===== src/rtl/pc_fetch_unit.sv =====
// -----------------------------------------------------------------------------
// pc_fetch_unit
//
// Purpose
//   Instruction fetch front end. It owns the program counter, issues one
//   outstanding request at a time to instruction memory, and registers the
//   returned word together with the address it came from. It also handles
//   three other cases:
//     - Redirects (Branch_Taken / Branch_Target). A redirect that arrives
//       while a request is still outstanding is parked in a pending register.
//       It is applied when the memory answers, and the stale word is dropped.
//     - Downstream back-pressure (Stall). Once a word has been captured, Stall
//       parks the unit in HOLD with the word presented.
//     - Faults. A misaligned redirect target, or a memory that does not answer
//       within TIMEOUT_CYCLES, drives the unit into FAULT. FAULT is sticky
//       until rst_n is asserted.
//
// Parameters
//   RESET_PC        PC value loaded while rst_n is low.
//   TIMEOUT_CYCLES  Number of consecutive unacknowledged REQ cycles that
//                   raise the fault (1..255).
//
// Ports
//   clk            in   1   clock, rising edge
//   rst_n          in   1   asynchronous active-low reset
//   Next_PC        in  32   PC + 4 from the external incrementer stage
//   Branch_Target  in  32   redirect address
//   Branch_Taken   in   1   redirect request
//   Stall          in   1   downstream cannot take Instr
//   imem_ack       in   1   instruction memory answered the current request
//   imem_rdata     in  32   instruction word returned with imem_ack
//   PC             out 32   current fetch address
//   imem_req       out  1   fetch request (high only in REQ)
//   imem_addr      out 32   fetch address (equals PC)
//   Instr          out 32   last accepted instruction word
//   Instr_PC       out 32   address Instr was fetched from
//   Instr_Valid    out  1   Instr / Instr_PC valid
//   Fetch_Fault    out  1   sticky fault flag
// -----------------------------------------------------------------------------

// Invariant checker: watches the fetch unit's outputs.
module pc_fetch_unit_chk (
    input  logic clk,
    input  logic rst_n,
    input  logic imem_req,
    input  logic instr_valid,
    input  logic fetch_fault
);
    logic fault_seen_q;

    // Remember whether the fault flag was already raised at the previous edge.
    always_ff @(posedge clk or negedge rst_n) begin
        if (!rst_n) begin
            fault_seen_q <= 1'b0;
        end else begin
            fault_seen_q <= fetch_fault;
        end
    end

    // Output invariants: no request or valid data while faulted; fault is sticky.
    always @(posedge clk) begin
        if (rst_n) begin
            assert (!(imem_req && fetch_fault));
            assert (!(instr_valid && fetch_fault));
            assert (!fault_seen_q || fetch_fault);
        end
    end
endmodule

module pc_fetch_unit #(
    parameter logic [31:0] RESET_PC       = 32'h0000_0000,
    parameter int unsigned TIMEOUT_CYCLES = 15
) (
    input  logic        clk,
    input  logic        rst_n,
    input  logic [31:0] Next_PC,
    input  logic [31:0] Branch_Target,
    input  logic        Branch_Taken,
    input  logic        Stall,
    input  logic        imem_ack,
    input  logic [31:0] imem_rdata,
    output logic [31:0] PC,
    output logic        imem_req,
    output logic [31:0] imem_addr,
    output logic [31:0] Instr,
    output logic [31:0] Instr_PC,
    output logic        Instr_Valid,
    output logic        Fetch_Fault
);

    // Canonical NOP (addi x0, x0, 0) presented while nothing has been fetched.
    localparam logic [31:0] NOP_INSTR     = 32'h0000_0013;
    localparam logic [7:0]  TIMEOUT_LIMIT = 8'(TIMEOUT_CYCLES);

    typedef enum logic [1:0] {
        IDLE  = 2'b00,
        REQ   = 2'b01,
        HOLD  = 2'b10,
        FAULT = 2'b11
    } state_e;

    // Instruction addresses must be word aligned.
    function automatic logic misaligned(input logic [31:0] addr);
        return (addr[1:0] != 2'b00);
    endfunction

    state_e      state_q,    state_d;
    logic [31:0] pc_q,       pc_d;
    logic [31:0] instr_q,    instr_d;
    logic [31:0] instr_pc_q, instr_pc_d;
    logic        valid_q,    valid_d;
    logic        fault_q,    fault_d;
    logic        req_q,      req_d;
    logic [7:0]  wait_cnt_q, wait_cnt_d;
    logic        pend_q,     pend_d;
    logic [31:0] pend_tgt_q, pend_tgt_d;

    logic        redirect_s;
    logic [31:0] redirect_tgt_s;
    logic [7:0]  wait_cnt_inc_s;

    // A redirect presented in this cycle wins over an older parked one.
    always_comb begin
        redirect_s     = Branch_Taken | pend_q;
        redirect_tgt_s = Branch_Taken ? Branch_Target : pend_tgt_q;
        wait_cnt_inc_s = wait_cnt_q + 8'd1;
    end

    // Next-state and next-output logic for the fetch state machine.
    always_comb begin
        state_d    = state_q;
        pc_d       = pc_q;
        instr_d    = instr_q;
        instr_pc_d = instr_pc_q;
        valid_d    = valid_q;
        fault_d    = fault_q;
        wait_cnt_d = wait_cnt_q;
        pend_d     = pend_q;
        pend_tgt_d = pend_tgt_q;

        case (state_q)
            IDLE: begin
                // Any stray ack arriving here belongs to an abandoned request.
                state_d    = REQ;
                wait_cnt_d = 8'd0;
            end

            REQ: begin
                if (Branch_Taken && misaligned(Branch_Target)) begin
                    // The target is checked when the redirect is sampled, so
                    // the pending register only ever holds aligned targets.
                    state_d = FAULT;
                    fault_d = 1'b1;
                    valid_d = 1'b0;
                    pend_d  = 1'b0;
                end else if (imem_ack) begin
                    wait_cnt_d = 8'd0;
                    if (redirect_s) begin
                        // The returned word belongs to the abandoned path.
                        pc_d    = redirect_tgt_s;
                        valid_d = 1'b0;
                        pend_d  = 1'b0;
                    end else begin
                        instr_d    = imem_rdata;
                        instr_pc_d = pc_q;
                        valid_d    = 1'b1;
                        if (Stall) begin
                            state_d = HOLD;
                        end else begin
                            pc_d = Next_PC;
                        end
                    end
                end else begin
                    // The request stays outstanding; only the wait count moves.
                    valid_d    = 1'b0;
                    wait_cnt_d = wait_cnt_inc_s;
                    if (wait_cnt_inc_s >= TIMEOUT_LIMIT) begin
                        state_d = FAULT;
                        fault_d = 1'b1;
                        pend_d  = 1'b0;
                    end else if (Branch_Taken) begin
                        pend_d     = 1'b1;
                        pend_tgt_d = Branch_Target;
                    end else begin
                        pend_d = pend_q;
                    end
                end
            end

            HOLD: begin
                if (Branch_Taken) begin
                    if (misaligned(Branch_Target)) begin
                        state_d = FAULT;
                        fault_d = 1'b1;
                        valid_d = 1'b0;
                    end else begin
                        pc_d       = Branch_Target;
                        valid_d    = 1'b0;
                        wait_cnt_d = 8'd0;
                        state_d    = REQ;
                    end
                end else if (!Stall) begin
                    pc_d       = Next_PC;
                    valid_d    = 1'b0;
                    wait_cnt_d = 8'd0;
                    state_d    = REQ;
                end else begin
                    state_d = HOLD;
                end
            end

            FAULT: begin
                valid_d = 1'b0;
                fault_d = 1'b1;
            end

            default: begin
                state_d = FAULT;
                fault_d = 1'b1;
                valid_d = 1'b0;
            end
        endcase

        // The request strobe is registered so it does not depend on inputs.
        req_d = (state_d == REQ);
    end

    // State and output registers with asynchronous reset.
    always_ff @(posedge clk or negedge rst_n) begin
        if (!rst_n) begin
            state_q    <= IDLE;
            pc_q       <= RESET_PC;
            instr_q    <= NOP_INSTR;
            instr_pc_q <= RESET_PC;
            valid_q    <= 1'b0;
            fault_q    <= 1'b0;
            req_q      <= 1'b0;
            wait_cnt_q <= 8'd0;
            pend_q     <= 1'b0;
            pend_tgt_q <= 32'h0000_0000;
        end else begin
            state_q    <= state_d;
            pc_q       <= pc_d;
            instr_q    <= instr_d;
            instr_pc_q <= instr_pc_d;
            valid_q    <= valid_d;
            fault_q    <= fault_d;
            req_q      <= req_d;
            wait_cnt_q <= wait_cnt_d;
            pend_q     <= pend_d;
            pend_tgt_q <= pend_tgt_d;
        end
    end

    assign PC          = pc_q;
    assign imem_req    = req_q;
    assign imem_addr   = pc_q;
    assign Instr       = instr_q;
    assign Instr_PC    = instr_pc_q;
    assign Instr_Valid = valid_q;
    assign Fetch_Fault = fault_q;

    pc_fetch_unit_chk u_chk (
        .clk         (clk),
        .rst_n       (rst_n),
        .imem_req    (req_q),
        .instr_valid (valid_q),
        .fetch_fault (fault_q)
    );

endmodule


===== config.mk =====
export PLATFORM = asap7
export DESIGN_NAME = pc_fetch_unit
export DESIGN_NICKNAME = d
export VERILOG_FILES = /design/src/rtl/pc_fetch_unit.sv
export SDC_FILE = /design/constraint.sdc
export NUM_CORES = 1
export LEC_CHECK = 0
export BUFFER_PORTS_ARGS = -buffer_cell BUFx3_ASAP7_75t_R
export CAP_MARGIN = 20
export CORE_AREA = 1 1 18.1 18.3
export CORNER = TC
export DETAILED_ROUTE_END_ITERATION = 6
export DIE_AREA = 0 0 19.1 19.3
export PLACE_DENSITY_LB_ADDON = 0.08
export SYNTH_ARGS = -nofsm -noshare
export SYNTH_HDL_FRONTEND = slang
export SYNTH_SLANG_ARGS = --single-unit

===== constraint.sdc =====
# times in ps, capacitances in fF
create_clock -name clk -period 710 [get_ports clk]
set_input_delay 177.5 -clock clk [delete_from_list [all_inputs] [get_ports clk]]
set_output_delay 177.5 -clock clk [all_outputs]
set_load 3 [all_outputs]

==> results by stage, run 1 <==
Run status:
- The flow ran to the end, and the final reports show no timing, DRC or antenna violations.

Clock network:
- The number of sinks handled by clock tree synthesis is 142.
- Clock-pin slew was measured on the worst setup and hold paths at around 16 ps.
- The later-pin clock latency in the skew report is 84 ps.
- The clock passes through at most 2 buffers.
- The number of gates resized after CTS was 0.
- The total CTS buffers is 17.
- The clock tree from TritonCTS is built.
- The cts-stage hold buffer count is 0.
- The number of levels in the clock H-tree is 4.
- The clock tree root buffer cell is BUFx4_ASAP7_75t_R.
- Once the clock tree was built, the setup fixing pass inserted 0 buffers.

STA:
- Hold is met by 55.8 ps.
- Summed over all failing endpoints, the final setup total negative slack is 0 ps.
- The achievable frequency is around 2300 MHz.
- The relative slew slack is 0.242.
- The number of failing hold endpoints at the final stage is 0.
- The final period demand of the worst path is roughly 440 ps.
- Dividing the final minimum period by the clock period gives 0.619.
- Between clock sinks in the finished design, the worst skew comes to around 5.2 ps.
- The max-slew violation count is 0.
- Setup violations remaining at the end of the flow were counted as 0.
- Setup repair after global routing left no endpoint under its margin.
- At the pin with the least slew margin, the transition time is 243 ps.

Routing:
- The number of vias after detailed routing is 8148.
- After the first detailed-routing iteration, the DRC count stood at around 180.
- The sum of routed wire length over all layers is 2.64 mm.
- The number of nets with antenna violations after detailed routing is 0.
- After detailed routing, the number of remaining DRC violations is 0.
- The average wire per cell in the routed design is around 2.1 µm.
- The number of iterations in the first detailed-routing pass is 4.
- Using the TritonRoute via totals, the vias-per-cell ratio works out to 6.58.

Floorplan:
- In this run the standard cell core region covers 290 µm².
- The die extent in y is 19.3 µm.
- The floorplan has 63 rows.
- From left edge to right edge, the die measures ~19 µm.
- The initial cell density of the core is 0.398.
- The floorplan step defined a die boundary enclosing between 300 and 400 µm².
- The number of I/O pins is 232.

Setup path:
- The most numerous cell type found on the critical path is BUFx3_ASAP7_75t_R.
- The highest fanout seen on the critical path is 45.
- For this run, the slowest stage of the critical path takes 88 ps.
- The signal on the critical path passes through BUFx3 > BUFx3 > AND3x4 > AND2x4 > AO21x2.
- The setup path with the least slack is of type in2reg.
- The arrival time of data at the critical path endpoint is approximately 500 ps.
- The category of the worst setup path capture point is a register.
- The largest delay contributor family on the critical path is simple AND/OR/NAND/NOR gates.
- Together, buffers and inverters on the worst path number 2.
- The slowest stage of the critical path belongs to the cell AND3x4_ASAP7_75t_R.
- The worst setup path is launched from a primary input.
- At the worst endpoint, the required time is 770 ps.

Synthesis:
- The synthesized design contains 142 register bits.
- The Yosys warning count is 1.
- The top cell type's share of synthesized area is 0.466.
- The most common cell in the synthesized netlist is DFFASRHQNx1_ASAP7_75t_R.
- In the synthesized netlist the async set-or-reset flop fraction comes to 1.00.
- The post-synthesis sequential area ratio is 0.466.
- The distinct cell type count after synthesis is 29.
- By count the netlist is led by DFFASRHQNx1_ASAP7_75t_R, INVx1_ASAP7_75t_R, NAND2x1_ASAP7_75t_R.
- After technology mapping, the gate count stands at 784.
- The cell area that synthesis handed to floorplanning was 116 µm².
- Of all cell types, the one taking the most synthesized area is DFFASRHQNx1_ASAP7_75t_R.
- The synthesized area per cell is between 0.1 and 0.15 µm².
- After synthesis, the cell types taking the most area are DFFASRHQNx1_ASAP7_75t_R, NAND2x1_ASAP7_75t_R, OA31x2_ASAP7_75t_R, AOI211x1_ASAP7_75t_R, INVx1_ASAP7_75t_R.
- The most used flip-flop cell after synthesis is DFFASRHQNx1_ASAP7_75t_R.

Layout:
- Of the cells placed in the final design, the portion with a size suffix greater than 1 is 0.408.
- After the last flow step, the layout net total stands at 1200.
- At the end of the flow the core is filled with cells to 0.499.
- Summing all non-filler instances in the final layout gives an area of roughly 140 µm².
- The number of standard cells in the final layout excluding fillers is 1238.
- Relative to the synthesized area, the layout overhead comes to 25.4%.
- Counting the fill cells in the layout gives 1623.
- The final antenna diode count is 0.

GRT:
- The first global-routing pass estimated 4.05 mm of wire.
- The number of global-route vias before repair was 7608.
- The leftover overflow at the end of global routing is 0.
- The maximum number of pins on one net before global-route repair is 61.
- The overall fraction of global-route tracks in use is 0.0869.

Power:
- For this design the static power due to leakage is 115 nW.
- Power spread over the standard cell area amounts to around 4700 mW/mm².
- The highest ir drop seen on vdd is around 0.0015 V.

Min path:
- The worst hold path belongs to the class reg2reg.

Place:
- The cell total after placement is between 1000 and 1500.
- The half-perimeter wire length of the detailed placement result is 1.80 mm.
- The placed cell area is 140 µm².
- The number of input and output port buffers inserted is 231.
- Routability-driven placement finished with a final weighted congestion of 0.540.

Job:
- Across the run, the number of max-cap violations was 0.
power by group:
part / switching, mW / internal [mW] / total, mW
Sequential: 0.0262 / 0.232 / 0.259
Combinational: 0.0924 / 0.0950 / 0.188
Clock: 0.101 / 0.128 / 0.229
through the flow:
stage	power [mW]	setup WS, ps
after floorplan	0.387	342
after global placement	0.452	192
after detailed placement	0.452	191
after CTS	0.681	275
after global routing	0.697	264
final	0.675	271
layout make-up:
cell class	count	area, µm²	share of cell area
Sequential cell	142	53.8	0.371
Clock buffer	22	4.20	0.0290
Timing Repair Buffer	240	21.3	0.147
Tie cell	142	6.21	0.0428
Inverter	105	4.62	0.0319
Tap cell	126	3.67	0.0253
Clock inverter	10	1.14	0.00784
Multi-Input combinational cell	451	50.0	0.345
metal layers:
layer  wire length [µm]  share of wire  global-route usage  vias up
M1                    -              -                   -     3034
M2                 1100           0.42               0.213     4514
M3                 1150           0.44               0.155      462
M4                  232          0.088              0.0304      138
M5                  149          0.057              0.0322        0
M6                    0              0                   0        0
M7                    0              0                   0        -
state kept, by name, indices dropped and copies added (netlist names):
signal       flops
Instr_Valid      1
PC              32
wait_cnt_q       8
pend_tgt_q      32
pend_q           1
state_q          2
Instr           32
Instr_PC        32
Fetch_Fault      1
imem_req         1
placed cells by master (no fill, tap or decap), types with 29 or more instances in the layout:
cell                     instances
OA211x2_ASAP7_75t_R             32
TIEHIx1_ASAP7_75t_R            142
DFFASRHQNx1_ASAP7_75t_R        142
AND2x2_ASAP7_75t_R              36
AO21x2_ASAP7_75t_R              29
NAND2x1_ASAP7_75t_R            100
OA31x2_ASAP7_75t_R              32
AOI211x1_ASAP7_75t_R            32
OA21x2_ASAP7_75t_R              43
INVx1_ASAP7_75t_R              103
NOR2x1_ASAP7_75t_R              38
AOI21x1_ASAP7_75t_R             31
BUFx3_ASAP7_75t_R              234
AO21x1_ASAP7_75t_R              47
path summary, 6_finish.rpt:
check                                    from              to  slack (ps)  depth (start not counted)
worst max-delay path             Branch_Taken  pend_tgt_q[10]         271                          5
worst min-delay path              Fetch_Fault     Fetch_Fault          56                          1
worst max register to register  wait_cnt_q[0]  pend_tgt_q[10]         312                          5
worst min register to register    Fetch_Fault     Fetch_Fault          56                          1
max in group asynchronous               rst_n        Instr[4]         483                          1
min in group asynchronous               rst_n     Instr_PC[9]         103                          1
logic make-up (layout without fill, tap and decap cells):
group,count (synthesis),count (layout),share of synthesized area
compound gates,257,257,0.283
simple gates,194,194,0.149
buf+inv,190,377,0.102
flops,142,142,0.466
other cells,1,142,0.000378
Note: power is estimated with default switching activity, not from simulation.
==> inputs of run 2 (changes only) <==
- clock period: 710 -> 355 ps (I/O delays scaled with it)
==> run 2 against run 1 <==
Against the previous run: highest routed layer unchanged; critical path depth is 3 lower; first-iteration DRC count is 21% lower; largest power group unchanged; register-to-register slack worse by 260 ps; sequential power is 100% higher; power is 99% higher; wire length is 1.9% higher; clock-buffer cell count is 1 lower; combinational power is 100% higher; non-clock buffer count is 18 higher; worst setup slack worse by 230 ps; flip-flop and latch count stayed put; sequential share of layout area is 0.37 points lower.
==> results by stage, run 2 (same netlist as run 1, synthesis figures left out) <==
GRT:
- M2 is the most crowded layer.
- The leftover overflow at the end of global routing is 0 (unchanged).
- The global-route track usage on M3 is 0.164 (+0.00844).
- The global-route wire length before repair is 4.13 mm (+1.9%).
- The M2 usage in global routing is 0.212 (-0.000398).
- The M4 track demand over resource in global routing is 0.0329 (+0.00245).
- The overall fraction of global-route tracks in use came to 0.0894 (+0.00250).
- The number of global-route vias before repair is 7776 (+2.2%).
- The maximum number of pins on one net before global-route repair came to 49 (-20%).

STA:
- Dividing the final minimum period by the clock period gives 0.873.
- Setup repair after global routing left no endpoint under its margin.
- Derived from the worst setup path, the maximum achievable clock frequency is between 3000 and 4000 MHz.
- The relative slew slack was 0.491 (+0.249).
- The final worst clock skew is 6.04 ps (+0.824 ps).
- The final period demand of the worst path is between 300 and 400 ps.
- The max-slew violation count is 0 (unchanged).
- The final setup violation count is 0 (unchanged).
- The setup TNS after final layout is 0 ps (unchanged).
- The measured slew at the worst slew-check pin is 163 ps (-79.8 ps).
- The number of failing hold endpoints at the final stage came to 0 (unchanged).

Routing:
- The per-cell via count in the routed design is 6.60 (+0.22%).
- The average wire per cell in the routed design came to 2.14 µm (+0.44%).
- The number of vias after detailed routing came to 8285 (+1.7%).
- The number of nets with antenna violations after detailed routing is 0 (unchanged).
- The number of iterations in the first detailed-routing pass is 4 (unchanged).
- The sum of routed wire length over all layers came to 2.69 mm (+1.9%).
- The violation count after the first detailed-route iteration is 140 (-21%).
- The remaining routing DRC violations is 0 (unchanged).

Floorplan:
- The horizontal extent of the die is 19.1 µm (unchanged).
- The number of I/O pins is 232 (unchanged).
- The initial cell density of the core came to 0.398 (unchanged).
- The die extent in y is 19.3 µm (unchanged).
- The total die area is 369 µm² (unchanged).
- The number of cell rows is 63 (unchanged).
- The floorplan core area came to 290 µm² (unchanged).

Setup path:
- The arrival time of data at the critical path endpoint is 221 ps (-278 ps).
- The category of the worst setup path capture point is a primary output.
- The data required time of the critical path is 266 ps (-503 ps).
- The highest fanout seen on the critical path was 4 (-91%).
- The type of the worst setup path is reg2out.
- The startpoint class of the critical path is a register.

Layout:
- The area growth from synthesis to layout is 26.7%.
- The fill cell instance count of the final layout was 1576 (-2.9%).
- The share of final-layout standard cells stronger than drive strength 1 came to 0.418 (+0.00943).
- The number of nets in the layout came to 1218 (+1.5%).
- The library cells used most frequently in the layout, excluding fill and tap cells, are BUFx3_ASAP7_75t_R, DFFASRHQNx1_ASAP7_75t_R, TIEHIx1_ASAP7_75t_R.
- The commonest non-fill, non-tap cell in the layout is BUFx3_ASAP7_75t_R.
- The final antenna diode count is 0 (unchanged).
- The final core utilization is 0.504 (+0.00497).

Clock network:
- The post-cts repair resize count is 0 (unchanged).
- The post-CTS clock slew at the launch and capture registers of the worst setup and hold paths is 18 ps (about the same).
- The cts-stage hold buffer count is 0 (unchanged).
- The clock tree from TritonCTS is built.
- The number of sinks handled by clock tree synthesis is 142 (unchanged).
- The total CTS buffers was 17 (unchanged).
- Clock tree synthesis selected as its root buffer the cell BUFx4_ASAP7_75t_R.
- The number of buffers on the longest clock path is 2 (unchanged).
- The post-CTS setup-driven buffer insertion count is 0 (unchanged).
- The number of levels in the clock H-tree is 4 (unchanged).
- The later-pin clock latency in the skew report is 85 ps (+2 ps).

Run status:
- The run finished with clean final reports.

Place:
- The half-perimeter wire length of the detailed placement result was 1.90 mm (+5.4%).
- The number of input and output port buffers inserted is 231 (unchanged).
- The final weighted congestion of routability-driven global placement is 0.541 (+0.28%).

Power:
- The total power was 1.34 mW (+99%).
- The leakage component of the power was 119 nW (+2.9%).
- The total power divided by cell area is 9150 mW/mm² (+97%).
- The highest ir drop seen on vdd is 0.00299 V (+98%).

Job:
- The max-cap check violation count is 0 (unchanged).

Min path:
- The type of the worst min-delay path is in2reg.
## run 2: final timing paths
kind | start | endpoint | slack [ps] | cells past startpoint
setup / recovery | PC[0] | PC[0] | 45 | 2
hold / removal | imem_rdata[25] | Instr[25] | 21 | 2
setup reg to reg | wait_cnt_q[0] | pend_tgt_q[16] | 52 | 5
hold reg to reg | Fetch_Fault | Fetch_Fault | 55 | 1
max in group asynchronous | rst_n | Instr[17] | 231 | 2
min in group asynchronous | rst_n | PC[13] | 25 | 1
## run 2: through the flow
stage	setup slack (ps)	std cells	instance area [µm²]	hold slack, ps
after floorplan	75.3	925	122	53.5
after global placement	59.0	1224	141	57.1
after detailed placement	57.9	1224	141	55.8
after CTS	42.0	1256	146	19.2
after global routing	31.9	1256	146	15.2
final	45.2	1256	146	21.5
## run 2: routing by layer
| metal | up-vias | routed length, µm |
|---|---|---|
| M1 | 3070 | - |
| M4 | 139 | 249 |
| M2 | 4605 | 1090 |
| M6 | 0 | 0 |
| M7 | - | 0 |
| M3 | 471 | 1190 |
| M5 | 0 | 150 |
## run 2: cell type report
cell class / instances / area (µm²) / share of cell area
Sequential cell: 142 / 53.8 / 0.368
Multi-Input combinational cell: 451 / 50.0 / 0.341
Timing Repair Buffer: 258 / 23.2 / 0.158
Tie cell: 142 / 6.21 / 0.0424
Inverter: 105 / 4.62 / 0.0316
Clock buffer: 21 / 3.89 / 0.0266
Tap cell: 126 / 3.67 / 0.0251
Clock inverter: 11 / 1.02 / 0.00697
## run 2: worst max-delay path, cell delays in order (launching register included)
cell and delay (ps):
DFFASRHQNx1_ASAP7_75t_R 80, INVx1_ASAP7_75t_R 27, BUFx3_ASAP7_75t_R 27
## run 2: power by group
group / internal [mW] / switching (mW) / leakage [nW]
clock network: 0.239 / 0.205 / 6.94
logic: 0.193 / 0.185 / 84.8
registers: 0.465 / 0.0529 / 26.9
total: 0.897 / 0.443 / 119
==> inputs of run 3 (changes only) <==
- ABC_AREA: default -> 1
- CORE_AREA: 1 1 18.1 18.3 -> 1 1 18.9 19.1
- CTS_CLUSTER_DIAMETER: default -> 40
- DIE_AREA: 0 0 19.1 19.3 -> 0 0 19.9 20.1
==> run 3 against run 2 <==
Against the previous run: final area increased by 8.0%; highest routed layer unchanged; sequential power increased by 34%; flip-flop and latch count unchanged; critical endpoint is now pend_tgt_q[19]; final cell count increased by 14%.
==> results by stage, run 3 <==
Clock network:
- The later-pin clock latency in the skew report is 85 ps (about the same).
- The post-cts repair resize count came to 0 (unchanged).
- The cts-stage hold buffer count is 0 (unchanged).
- The clock tree root buffer cell is BUFx4_ASAP7_75t_R.
- The number of levels in the clock H-tree is 4 (unchanged).
- The number of buffers on the longest clock path came to 2 (unchanged).
- The post-CTS setup-driven buffer insertion count is 0 (unchanged).
- The total CTS buffers is 17 (unchanged).
- The number of sinks handled by clock tree synthesis is 142 (unchanged).
- The post-CTS clock slew at the launch and capture registers of the worst setup and hold paths is 16 ps (about the same).
- TritonCTS built the clock tree.

Synthesis:
- The post-synthesis adder-cell area fraction was 0 (unchanged).
- The combinational family with the most area after synthesis is compound AO/OA/AOI/OAI gates.
- The post-synthesis sequential element count is 142 (unchanged).
- Ranked by instance count, the synthesized netlist is headed by AO21x1_ASAP7_75t_R, DFFASRHQNx1_ASAP7_75t_R, INVx1_ASAP7_75t_R.
- The most common cell in the netlist is AO21x1_ASAP7_75t_R.
- The complex-gate fraction of the synthesized area is 0.286 (+0.00296).
- The cell accounting for the most synthesized area is DFFASRHQNx1_ASAP7_75t_R.
- The cell area after synthesis is 126 µm² (+9.1%).
- The async set-reset flop share out of synthesis was 1.00 (unchanged).
- The distinct cell type count after synthesis is 23 (-21%).
- The xor/xnor share of the synthesized area is 0.00266 (+0.00266).
- The Yosys warning count was 1 (unchanged).
- The most used flip-flop cell after synthesis is DFFASRHQNx1_ASAP7_75t_R.
- The fraction of the mapped netlist area in simple logic gates is 0.175 (+0.0257).
- The post-synthesis sequential area ratio came to 0.427 (-0.0387).
- The cell count after synthesis is 953 (+22%).
- The synthesized area per cell is 0.132 µm² (-10%).
- The top cell type's share of synthesized area is 0.427 (-0.0387).
- Ranked by total cell area, the synthesized netlist is headed by DFFASRHQNx1_ASAP7_75t_R, AO21x1_ASAP7_75t_R, NOR2x1_ASAP7_75t_R, OA21x2_ASAP7_75t_R, OAI21x1_ASAP7_75t_R.

Place:
- The placed cell area is 153 µm² (+8.2%).
- The half-perimeter wire length of the detailed placement result is 2.23 mm (+18%).
- The number of input and output port buffers inserted is 231 (unchanged).
- The final weighted congestion of routability-driven global placement is 0.527 (-2.6%).

GRT:
- The global-route wire length before repair is 4.52 mm (+9.3%).
- The number of global-route vias before repair is 8358 (+7.5%).
- The maximum number of pins on one net before global-route repair is 112 (+130%).
- The overall fraction of global-route tracks in use is 0.0898 (+0.000394).
- The leftover overflow at the end of global routing was 0 (unchanged).

Setup path:
- The category of the worst setup path capture point is a register.
- The highest fanout seen on the critical path is 14 (+10).
- The type of the worst setup path is reg2reg.
- The slowest library cell on the worst path is DFFASRHQNx1_ASAP7_75t_R.
- The data required time of the critical path is 417 ps (+151 ps).
- STA classifies the critical path startpoint as a register.
- The total buffers and inverters traversed by the critical path was 1 (-1).
- The signal on the critical path passes through NOR2x2 > NAND2x2 > OAI21x1 > AND2x4 > NOR2x2 > NAND3x2 > NOR2x2 > BUFx3 > NAND2x1 > OAI21x1.
- The peak per-stage delay on the critical path is 76 ps (-4 ps).
- Counting stages on the worst path, the most repeated cell is NOR2x2_ASAP7_75t_R.
- The number of cells on the worst reg-to-reg path came to 10 (+5).
- The slack of the worst reg-to-reg path was 25 ps (-27 ps).
- The arrival time of data at the critical path endpoint is 392 ps (+171 ps).
- The endpoint identified for the worst register-to-register timing path is pend_tgt_q[19].
- The critical register-to-register path startpoint is wait_cnt_q[3].
- The largest delay contributor family on the critical path is simple AND/OR/NAND/NOR gates.

Routing:
- The sum of routed wire length over all layers was 2.94 mm (+9.6%).
- The remaining routing DRC violations came to 0 (unchanged).
- The number of iterations in the first detailed-routing pass is 4 (unchanged).
- The number of nets with antenna violations after detailed routing is 0 (unchanged).
- The number of vias after detailed routing is 9190 (+11%).
- The average wire per cell in the routed design is 2.06 µm (-3.7%).
- The violation count after the first detailed-route iteration is 208 (+49%).
- The per-cell via count in the routed design is 6.43 (-2.6%).

Power:
- The total power divided by cell area is 12000 mW/mm² (+31%).
- The leakage component of the power is 119 nW (+0.62%).
- The highest ir drop seen on vdd was 0.00360 V (+20%).

Layout:
- The commonest non-fill, non-tap cell in the layout is BUFx3_ASAP7_75t_R.
- The area growth from synthesis to layout is 25.4%.
- The share of final-layout standard cells stronger than drive strength 1 was 0.314 (-0.104).
- The number of nets in the layout is 1387 (+14%).
- The top cell types in the final layout, fill and taps aside, are BUFx3_ASAP7_75t_R, AO21x1_ASAP7_75t_R, DFFASRHQNx1_ASAP7_75t_R, TIEHIx1_ASAP7_75t_R, INVx1_ASAP7_75t_R.
- The final instance area was 158 µm² (+8.0%).
- The final antenna diode count is 0 (unchanged).

Floorplan:
- The horizontal extent of the die came to 19.9 µm (+4.2%).
- The initial cell density of the core is 0.396 (-0.00242).
- The number of cell rows was 66 (+4.8%).
- The die extent in y is 20.1 µm (+4.1%).
- The floorplan core area is 319 µm² (+9.7%).
- The total die area is 400 µm² (+8.5%).
- The number of I/O pins was 232 (unchanged).

Run status:
- The flow ran to the end, and the final reports show no timing, DRC or antenna violations.

STA:
- The achievable frequency is 3030 MHz (-6.2%).
- The fraction of the cycle the final worst path needs is 0.930 (+0.0573).
- The measured slew at the worst slew-check pin came to 143 ps (-19.5 ps).
- The number of failing hold endpoints at the final stage was 0 (unchanged).
- The final setup violation count is 0 (unchanged).
- The max-slew violation count is 0 (unchanged).
- Setup repair after global routing left no endpoint under its margin.
- The setup TNS after final layout is 0 ps (unchanged).
- The final worst clock skew is 6.09 ps (+0.0462 ps).
- The final period demand of the worst path is 330 ps (+20.3 ps).
- The relative slew slack is 0.552 (+0.0611).

Job:
- The max-cap check violation count came to 0 (unchanged).

Min path:
- The path class of the tightest hold or removal check is in2async.
run 3: cell types whose count changed after synthesis, moves of 21 or more:
cell                  delta
NAND2x1_ASAP7_75t_R     -47
OA31x2_ASAP7_75t_R      -32
NOR2x1_ASAP7_75t_R      +88
OA21x2_ASAP7_75t_R      +21
OAI22x1_ASAP7_75t_R     +36
INVx1_ASAP7_75t_R       +32
AOI211x1_ASAP7_75t_R    -32
OA211x2_ASAP7_75t_R     -32
AO21x1_ASAP7_75t_R     +108
AO21x2_ASAP7_75t_R      -28
BUFx2_ASAP7_75t_R       +25
OAI21x1_ASAP7_75t_R     +44
run 3: power breakdown:
part | total (mW) | switching [mW] | leakage, nW | internal (mW)
Combinational | 0.752 | 0.386 | 86.4 | 0.366
Sequential | 0.693 | 0.108 | 25.9 | 0.585
Clock | 0.447 | 0.190 | 7.09 | 0.257
run 3: worst max path at each step:
stage                                end  cells past startpoint          start  slack [ps]
after global placement     wait_cnt_q[4]                      9   Branch_Taken          19
after global routing      pend_tgt_q[18]                     11  wait_cnt_q[3]          10
after CTS                 pend_tgt_q[20]                     10  wait_cnt_q[4]          25
after detailed placement   wait_cnt_q[4]                      9   Branch_Taken          16
final                     pend_tgt_q[19]                     10  wait_cnt_q[3]          25
after floorplan            wait_cnt_q[1]                      9   Branch_Taken          13
run 3: layout make-up:
| cell class | instances | area [µm²] |
|---|---|---|
| inverters | 136 | 5.98 |
| clock inverters | 7 | 0.642 |
| flip-flops and latches | 142 | 53.8 |
| tie cells | 142 | 6.21 |
| repair buffers | 266 | 24.7 |
| fillers | 1775 | 160 |
| well taps | 132 | 3.85 |
| clock buffers | 24 | 4.34 |
| multi-input cells | 581 | 58.5 |
run 3: kinds of logic (layout without fill, tap and decap cells):
group | after synthesis | count (layout)
AOI/OAI and AO/OA | 347 | 347
buffers and inverters | 229 | 433
other | 1 | 142
DFF | 142 | 142
and+or+nand+nor | 232 | 232
xor gates and xnor gates | 2 | 2
run 3: per-stage QoR:
stage | hold WS, ps | std cells | power [mW] | utilization | worst slack (ps)
after detailed placement | 58.3 | 1399 | 1.46 | 0.481 | 15.8
after CTS | 18.3 | 1430 | 1.91 | 0.496 | 24.6
after global routing | 15.2 | 1430 | 1.96 | 0.496 | 10.5
after floorplan | 56.7 | 1094 | 1.20 | - | 12.5
after global placement | 58.0 | 1399 | 1.46 | 0.481 | 18.9
final | 21.7 | 1430 | 1.89 | 0.496 | 24.9
run 3: metal layers:
layer	share of wire	GRT usage	wire length [µm]	vias up
M1	-	-	-	3555
M2	0.43	0.238	1280	4999
M3	0.42	0.152	1230	521
M4	0.11	0.0280	321	115
M5	0.040	0.0294	117	0
M6	0	0	0	0
M7	0	0	0	-
